--- config.mk ---
export PLATFORM = asap7
export DESIGN_NAME = flag_reg_unit
export DESIGN_NICKNAME = d
export VERILOG_FILES = /design/src/rtl/flag_reg_unit.sv
export SDC_FILE = /design/constraint.sdc
export NUM_CORES = 1
export LEC_CHECK = 0
export ABC_AREA = 1
export CAP_MARGIN = 25
export CORE_MARGIN = 1
export CORE_UTILIZATION = 30
export CORNER = WC
export CTS_CLUSTER_DIAMETER = 8
export DETAILED_ROUTE_END_ITERATION = 10
export DONT_BUFFER_PORTS = 1
export HOLD_SLACK_MARGIN = 8.0
export PLACE_DENSITY = 0.51
export SLEW_MARGIN = 20
export SYNTH_ARGS = -nofsm -noshare
export SYNTH_HDL_FRONTEND = slang
export SYNTH_SLANG_ARGS = --single-unit
--- constraint.sdc ---
# times in ps, capacitances in fF
create_clock -name clk -period 580 [get_ports clk]
set_input_delay 29 -clock clk [delete_from_list [all_inputs] [get_ports clk]]
set_output_delay 29 -clock clk [all_outputs]
set_load 1 [all_outputs]
--- src/rtl/flag_reg_unit.sv ---
// Registered ZF/CF/SF/OF flag unit with a LIFO flag stack for call/interrupt save/restore.
// Flag vector packing is {zf, cf, sf, of} both in the register and on the stack.
module flag_reg_unit #(
  parameter int WIDTH       = 16,
  parameter int STACK_DEPTH = 4
) (
  input  logic             clk,
  input  logic             rst,
  input  logic [WIDTH-1:0] a,
  input  logic [WIDTH-1:0] b,
  input  logic             op_valid,
  input  logic [1:0]       mode,
  input  logic             push,
  input  logic             pop,
  output logic             zf,
  output logic             cf,
  output logic             sf,
  output logic             of,
  output logic             stack_empty,
  output logic             stack_full,
  output logic             stack_err
);

  localparam int CW = $clog2(STACK_DEPTH + 1);
  localparam int IW = (STACK_DEPTH > 1) ? $clog2(STACK_DEPTH) : 1;

  localparam logic [1:0] MODE_CMP  = 2'b00;
  localparam logic [1:0] MODE_TEST = 2'b01;
  localparam logic [1:0] MODE_EQ   = 2'b10;

  logic [3:0]    flags_q, flags_d;
  logic [CW-1:0] count_q, count_d;
  logic          err_q, err_d;
  logic [3:0]    stack_q [STACK_DEPTH];

  logic [WIDTH:0]   diff;
  logic [WIDTH-1:0] andr;
  logic [3:0]       op_flags;
  logic             push_ok, pop_ok;
  logic [IW-1:0]    wr_idx, rd_idx;

  assign stack_empty = (count_q == '0);
  assign stack_full  = (count_q == CW'(STACK_DEPTH));
  assign stack_err   = err_q;
  assign {zf, cf, sf, of} = flags_q;

  // push and pop together cancel each other; only the error pulse remains
  assign push_ok = push & ~pop & ~stack_full;
  assign pop_ok  = pop & ~push & ~stack_empty;
  assign err_d   = (push & pop) | (push & ~pop & stack_full) | (pop & ~push & stack_empty);

  // Indices are only used when the matching request is legal, so truncation is safe
  assign wr_idx = IW'(count_q);
  assign rd_idx = IW'(count_q - CW'(1));

  always_comb begin
    diff     = {1'b0, a} - {1'b0, b};
    andr     = a & b;
    op_flags = flags_q;
    case (mode)
      MODE_CMP:  op_flags = {diff[WIDTH-1:0] == '0, diff[WIDTH], diff[WIDTH-1],
                            (a[WIDTH-1] != b[WIDTH-1]) && (diff[WIDTH-1] != a[WIDTH-1])};
      MODE_TEST: op_flags = {andr == '0, 1'b0, andr[WIDTH-1], 1'b0};
      MODE_EQ:   op_flags = {a == b, flags_q[2:0]};
      default:   op_flags = flags_q;
    endcase
  end

  always_comb begin
    flags_d = flags_q;
    count_d = count_q;
    if (pop_ok)        flags_d = stack_q[rd_idx];
    else if (op_valid) flags_d = op_flags;
    if (push_ok)       count_d = count_q + CW'(1);
    else if (pop_ok)   count_d = count_q - CW'(1);
  end

  always_ff @(posedge clk) begin
    if (rst) begin
      flags_q <= '0;
      count_q <= '0;
      err_q   <= 1'b0;
    end else begin
      flags_q <= flags_d;
      count_q <= count_d;
      err_q   <= err_d;
    end
  end

  // Stack payload needs no reset: entries are only read below the live count
  always_ff @(posedge clk) begin
    if (!rst && push_ok) stack_q[wr_idx] <= flags_q;
  end

endmodule
After elaboration in Yosys (flattened, before gate mapping). Memory sizes are Yosys's and may differ from the RTL's. Index checks and enable logic that the tools add are counted.

Register bits after elaboration: 8. Bits in writable memories: 16. Input bits: 39. Output and inout bits: 7. Logic and storage cells: 49. Memories kept: 1.

Memories: stack_q (words 4, bits a word 4, rd ports 1, clocked after Yosys merged registers in 0, wr ports 1, line 34) `logic [3:0] stack_q [STACK_DEPTH];`.

$add $sub $neg: 3. Equal/unequal tests: 7. Multiplexer cells: 7. Bitwise logic cells: 14. Reductions and logical operators: 13.

Operator list (number): logical NOT 16 bit (2); subtractor 16 x 16 -> 17 bit (1); bitwise AND 16 bit (1); equality test 16 bit (1); case mux 4 bit (3 select lines) (1); 2-to-1 mux 4 bit (2); bitwise AND 1 bit (7); 2-to-1 mux 3 bit (2); NOT 1 bit (4); nonzero test 2 bit (2); nonzero test 4 bit (1); adder 3 x 1 -> 3 bit (second input constant) (1); equality test 3 bit (second input constant) (1); logical NOT 3 bit (1); AND reduction 3 bit (1); nonzero test 3 bit (1); subtractor 3 x 1 -> 3 bit (second input constant) (1); equality test 2 x 1 -> 1 bit (second input constant) (1); equality test 2 bit (second input constant) (1); logical AND 1 bit (2); logical NOT 2 bit (1); 2-to-1 mux 1 bit (2); != test 1 bit (2); != test 2 bit (second input constant) (1); other kinds (3) (4).

Logic depth before layout (Yosys ltp). Gate-level depths: netlist of the first run.

Depth in word-level cells: 6. Depth in mapped cells: 9. Depth with buffers taken out: 9.

Least setup slack after synthesis of the first run. Ideal clock, no wire load.

Kind: flip-flop to flip-flop. Start: register count_q[1]. End: register count_q[2]. Library setup time: 30.0 ps. Data arrival time: 363.3 ps. Data required time: 550.0 ps. Path slack: 186.7 ps. Cell stages (with the launch flop): 9. Path buffers: 1. Clock period less this slack: 393.3 ps. Cells stage by stage: DFFHQNx1 NAND2x2 INVx4 AO21x2 NOR2x2 AND3x4 BUFx12f AOI21x1 AOI21x1.

Longest elaborated chain between the ends: 4. Elaborated cells between the ends (all ways): 11. Classes of those cells: 2 x add/sub; 1 x eq/ne; 2 x mux; 4 x bitwise; 2 x reduce/logical.

Ends and longest elaborated chain: start: declaration (line 32) `logic [CW-1:0] count_q, count_d;`; start signal: assignment (line 85) `count_q <= count_d;`; parallel branches: the longest is 4 deep, another holds subtractor 3 x 1 -> 3 bit.

Parallel ways; which one is timed is not known. The select of a mux whose other input is x is not followed. A chain may end at the register's enable or synchronous reset.

Worst setup path in the final report of the first run.
Start: register count_q[0]. End: register flags_q[3].

Longest elaborated chain between the ends: 5. Elaborated cells between the ends (all ways): 9. Classes of those cells: 1 x add/sub; 1 x mux; 2 x bitwise; 4 x reduce/logical; 1 x memory.

Ends and longest elaborated chain: logical NOT 3 bit * (line 42) `assign stack_empty = (count_q == '0);`; net stack_empty (line 19) `output logic stack_empty,`; NOT 1 bit * (line 49) `assign pop_ok = pop & ~push & ~stack_empty;`; bitwise AND 1 bit * (line 49); nonzero test 4 bit (no line) or nonzero test 2 bit (tied branches); AND reduction 2 bit (no line); end signal: assignment (line 84) `flags_q <= flags_d;`; end: declaration (line 31) `logic [3:0] flags_q, flags_d;`.

Mark *: on every way through the listed nets, which the timed path passes. The rest lies on a longest branch.

==> reports/results.txt, run 1 <==
Yosys warns: 1
Post-synth top area cell: DFFHQNx1
Synth cell count leaders: 56 x INVx1, 38 x NOR2x1, 32 x NAND2x1, 24 x DFFHQNx1, 21 x AOI21x1
Starting density of the core: 30.7%
Router iterations before antenna repair: 4
Pin count of the biggest net entering global routing: 13
Period minus WS final: 449 ps
Power Internal: 0.0946 mW
WL/cell: 1.65 µm
Flops & latches, synth: 24
Mapped Area: 34.4 µm²
Most frequent cell after synthesis: INVx1
Setup tns final: 0 ps
Mapped Cells: 298
Worst-margin pin slew: 127 ps
Critical Path Fanout Max: 8
Highest Clock Rate: 2230 MHz
Ys async rst share: 0%
Post-DR vias/cell: 5.98
Row count: 39
M4 routed WL: 60 µm
Synth cell types: 34
Clock latency on the worst-skew pair: 75 ps
CTS tree: done
Placed cells: 370
Post-route DRC: 0
Fin cells: 384
DRT antenna net count: 0
Core area: 112 µm²
M2 Routed Length: 275 µm
Final WS setup: 131 ps
Top_reg_cell synth: DFFHQNx1
Post-cts resize count: 0
Seq pwr share: 45.2%
Endpoint type of the worst setup path: flip-flop
RSZ-0062 raised after global routing: false
I/O pin count: 46
CP arrival: 508 ps
Post-synthesis sequential area ratio: 20.4%
Drt first-iter violations: 27
Flop-to-flop setup slack: 131 ps
Max_slew headroom: 60.4%
M3 routed WL: 261 µm
Post-CTS Setup Bufs: 0
Area delta synth->final: 6.16%
Vias: 2,298
Final slew viol count: 0
Crit Path Class: reg2reg
Clock sinks: 24
Leakage: 369 nW
Root buf cell: BUFx4
Place WS: 150 ps
Comb pwr share: 42.1%
Critical Path Start Type: flip-flop
First-pass GRT wire length: 1010 µm
Synth top area share: 20.4%
R2R depth: 9
Total length of routed wires: 634 µm
Setup Skew: 3.59 ps
Syn Nets: 337
H-tree depth: 1
Status: completed
Fin. Hold Viols: 0
Vias in the first global route: 2,238
HP Class: in2reg
Critical Path Sink: flags_q[3]
Worst path required time: 639 ps
Clk buf depth: 2
GRT overflow: 0
End of the worst register-to-register path: flags_q[3]
Max Cap Viol: 0
Setup violations, final: 0
Die W: 12.7 µm
Layout Nets: 347
Avg Inst Size Synth: 0.115 µm²
Die Ht: 12.7 µm
Sw power: 0.0467 mW
Die area: 161 µm²
Ranking of synthesized cells by area: DFFHQNx1 20%, NOR2x1 9.7%, NAND2x1 8.1%
Ratio of cells with drive above 1 in the final layout: 25.8%
Number of CTS-inserted buffers: 3
DP HPWL: 537 µm
Antenna Cells: 0
Clock-pin slew on the worst setup and hold paths: 36 ps
Switching share of power: 32.9%
Pwr Total: 0.142 mW
VDD IR max: 1900 µV
Final core utilization: 32.6%
Worst Setup SP: count_q[0]
Pwr/cell area: 3890 nW/µm²
I/O Buffers: 0
WHS Path Cells: 5
Clock network fraction of total power: 12.7%
Final Cycle Share: 77.4%
Overall Global Routing Usage: 4.78%
Gp weighted congestion: 0.533
RR Startpoint: count_q[0]
[cells in the final DEF (no fill, tap or decap), types with 5 or more instances in the layout]
cell	n
AOI21x1	21
XOR2x2	9
AND3x1	5
XNOR2x2	13
OAI21x1	19
DFFHQNx1	24
INVx1	56
BUFx2	11
AO21x2	17
AO21x1	8
NAND2x1	32
NOR2x1	38
AO22x1	7
[sequential cells by signal, indices dropped and copies added, names as in the netlist]
| signal | count |
|---|---|
| stack_q | 16 |
| count_q | 3 |
| flags_q | 4 |
| stack_err | 1 |
[power groups by stage]
| stage | Combinational, mW | Sequential, mW | Clock (mW) |
|---|---|---|---|
| global placement | 0.0581 | 0.0658 | 0 |
| detailed placement | 0.0581 | 0.0657 | 0 |
| finish | 0.0596 | 0.0641 | 0.0180 |
| CTS | 0.0600 | 0.0641 | 0.0185 |
| floorplan | 0.0553 | 0.0643 | 0 |
| global route | 0.0630 | 0.0646 | 0.0193 |
[worst max-delay path, cell delays in order (launching register included)]
cell,delay [ps]
DFFHQNx1,130
NAND2x2,66
NOR2x2,38
NOR2x2,33
NAND2x2,37
AND2x4,44
OAI21x1,12
BUFx2,32
OAI21x1,17
AOI21x1,21
[stage by stage]
stage	area, µm²	hold WS, ps
after global routing	36.5	10.8
after detailed placement	35.4	22.1
after CTS	36.5	8.82
after global placement	35.4	21.8
after floorplan	34.4	20.3
final	36.5	10.1
[repair_timing]
| item | CTS | global route |
|---|---|---|
| endpoints found under the hold margin | 8 | 0 |
| hold buffers | 11 | 0 |
| endpoints found under the setup margin | 0 | 0 |
[how the worst min path moves through the flow]
stage | to | start
4_1_cts | flags_q[1] | mode[1]
2_1_floorplan | flags_q[0] | rst
3_3_place_gp | flags_q[2] | rst
3_5_place_dp | flags_q[2] | rst
5_1_grt | flags_q[3] | a[13]
6_report | flags_q[1] | mode[1]
[cells by family after synthesis]
logic type,Yosys count,synth area share (%)
DFF,24,20.4
xor gates and xnor gates,22,10.3
and+or+nand+nor,104,30.4
AOI/OAI and AO/OA,83,27.3
buffers and inverters,64,11.2
adders and majority gates,1,0.382
[per-layer routing]
layer	global-route usage [%]	vias to the layer above	share of wire, %
M4	2.25	32	9.5
M3	8.45	90	41
M5	1.84	2	5.8
M7	0	-	0
M1	-	971	-
M2	11.0	1203	43
M6	0	0	0
[layout make-up]
class	instances	area (µm²)
inverter	58	2.60
timing repair buffer	11	0.802
clock buffer	3	0.306
sequential	24	7.00
tap	78	2.27
multi-input combinational	210	23.5
fill	580	75.6
No activity file was read; power rests on OpenSTA's default activity.
==> run 2: changes to the inputs <==
==> constraint.sdc (replaced) <==
# times in ps, capacitances in fF
create_clock -name clk -period 430 [get_ports clk]
set_input_delay 21.5 -clock clk [delete_from_list [all_inputs] [get_ports clk]]
set_output_delay 21.5 -clock clk [all_outputs]
set_load 1 [all_outputs]
==> run 2 against run 1 <==
  * First-iteration DRC count decreased by 37%
  * Sequential power rose by 33%
  * Setup slack lost 99 ps
==> reports/results.txt, run 2 (same netlist as run 1, synthesis figures left out) <==
Highest Clock Rate: 2510 MHz
RSZ-0062 raised after global routing: false
Multi-input logic area: 23.5 µm²
H-tree depth: 1
HP Class: in2reg
Critical Path Fanout Max: 7
Row count: 39
Die Ht: 12.7 µm
Clk buf depth: 2
Pin count of the biggest net entering global routing: 14
First-pass GRT wire length: 1050 µm
CTS tree: done
Fin. Hold Viols: 0
Clock sinks: 24
Comb pwr share: 41.9%
Die W: 12.7 µm
I/O pin count: 46
Clock latency on the worst-skew pair: 77 ps
Crit Path Class: reg2reg
Router iterations before antenna repair: 3
Worst path required time: 491 ps
DRT antenna net count: 0
Pwr/cell area: 5290 nW/µm²
Setup tns final: 0 ps
Core area: 112 µm²
Root buf cell: BUFx4
Starting density of the core: 30.7%
Power Internal: 0.132 mW
CP arrival: 459 ps
Setup Skew: 4.17 ps
Max_slew headroom: 71.9%
Status: completed
Setup violations, final: 0
Antenna Cells: 0
Max Cap Viol: 0
Post-route DRC: 0
Area delta synth->final: 8.19%
Gp weighted congestion: 0.539
Final Cycle Share: 92.6%
Largest registers: stack_q: 16 flops, flags_q: 4 flops, count_q: 3 flops
Final WS setup: 31.8 ps
Die area: 161 µm²
Largest reg by FF count: stack_q
Leading cell type in the layout, fill and taps excluded: INVx1
R2R depth: 9
WL/cell: 1.62 µm
GRT overflow: 0
Max FFs per register: 16
WHS Endpoint: flags_q[1]
Place WS: 54.5 ps
Total length of routed wires: 637 µm
RR Startpoint: count_q[0]
FF/Latch Area: 7.00 µm²
Overall Global Routing Usage: 4.92%
Clock network fraction of total power: 14.8%
Most frequent cells in the layout: 56 x INVx1, 38 x NOR2x1, 32 x NAND2x1
Period minus WS final: 398 ps
Clock-pin slew on the worst setup and hold paths: 40 ps
VDD IR max: 2710 µV
Flop-to-flop setup slack: 32 ps
Final slew viol count: 0
Leakage: 380 nW
DP HPWL: 537 µm
Number of CTS-inserted buffers: 3
Endpoint type of the worst setup path: flip-flop
I/O Buffers: 0
Vias: 2,271
Ratio of cells with drive above 1 in the final layout: 27.9%
Sw power: 0.0645 mW
Seq pwr share: 43.2%
Min-Delay Startpoint: rst
Vias in the first global route: 2,266
WHS Path Cells: 4
Switching share of power: 32.8%
Filler instances: 571
Layout Nets: 355
Critical Path Start Type: flip-flop
Drt first-iter violations: 17
Post-DR vias/cell: 5.78
Worst-margin pin slew: 89.9 ps
End of the worst register-to-register path: flags_q[3]
-- run 2: cell count changes in the layout (fill, tap and decap cells not counted), sizes merged --
cell | before | now
BUF | 14 | 23
-- run 2: worst max path at each step --
stage / from / end / slack, ps / cells past startpoint
after floorplan: count_q[1] / count_q[2] / 37 / 8
after global placement: count_q[2] / flags_q[3] / 61 / 8
after detailed placement: count_q[0] / flags_q[3] / 55 / 8
after CTS: count_q[0] / flags_q[3] / 29 / 9
after global routing: count_q[1] / flags_q[3] / 15 / 9
final: count_q[0] / flags_q[3] / 32 / 9
-- run 2: area by class of cell --
cell class | instances | area share [%]
well taps | 78 | 6.12
flip-flops and latches | 24 | 18.8
clock buffers | 4 | 1.14
multi-input cells | 210 | 63.2
inverters | 58 | 6.98
repair buffers | 19 | 3.73
-- run 2: per-stage QoR --
stage | hold slack, ps | util [%] | instances | power, mW | instance area (µm²)
2_1_floorplan | 12.8 | - | 298 | 0.161 | 34.4
3_3_place_gp | 14.6 | 31.7 | 372 | 0.167 | 35.5
3_5_place_dp | 14.4 | 31.7 | 372 | 0.167 | 35.5
4_1_cts | 10.9 | 33.2 | 393 | 0.198 | 37.2
5_1_grt | 11.8 | 33.2 | 393 | 0.204 | 37.2
6_report | 10.6 | 33.2 | 393 | 0.197 | 37.2
-- run 2: timing repair --
| item | 4_1_cts | 5_1_grt |
|---|---|---|
| hold buffers | 17 | 0 |
| hold endpoints to repair | 8 | 0 |
| resized for setup | 0 | 0 |
| setup buffers | 0 | 0 |
-- run 2: critical path, cell delays in order, from the launching register on --
cell and delay [ps]:
DFFHQNx1 97, NAND2x2 49, NOR2x2 35, NOR2x2 33
NAND2x2 36, AND2x4 43, OAI21x1 12, BUFx2 33
OAI21x1 18, AOI21x1 22
-- run 2: metal layers --
layer	vias up	track usage (%)	share of wire, %	wire, µm
M7	-	0	0	0
M6	0	0	0	0
M5	0	1.71	5.2	33
M4	31	2.20	9.6	61
M3	107	9.06	43	273
M2	1145	11.2	42	268
M1	988	-	-	-
-- run 2: power by group through the flow --
stage | Clock, mW | Sequential (mW) | Combinational [mW]
after CTS | 0.0296 | 0.0852 | 0.0830
after global routing | 0.0308 | 0.0860 | 0.0874
final | 0.0292 | 0.0850 | 0.0824
after global placement | 0 | 0.0875 | 0.0796
after detailed placement | 0 | 0.0875 | 0.0793
after floorplan | 0 | 0.0867 | 0.0745
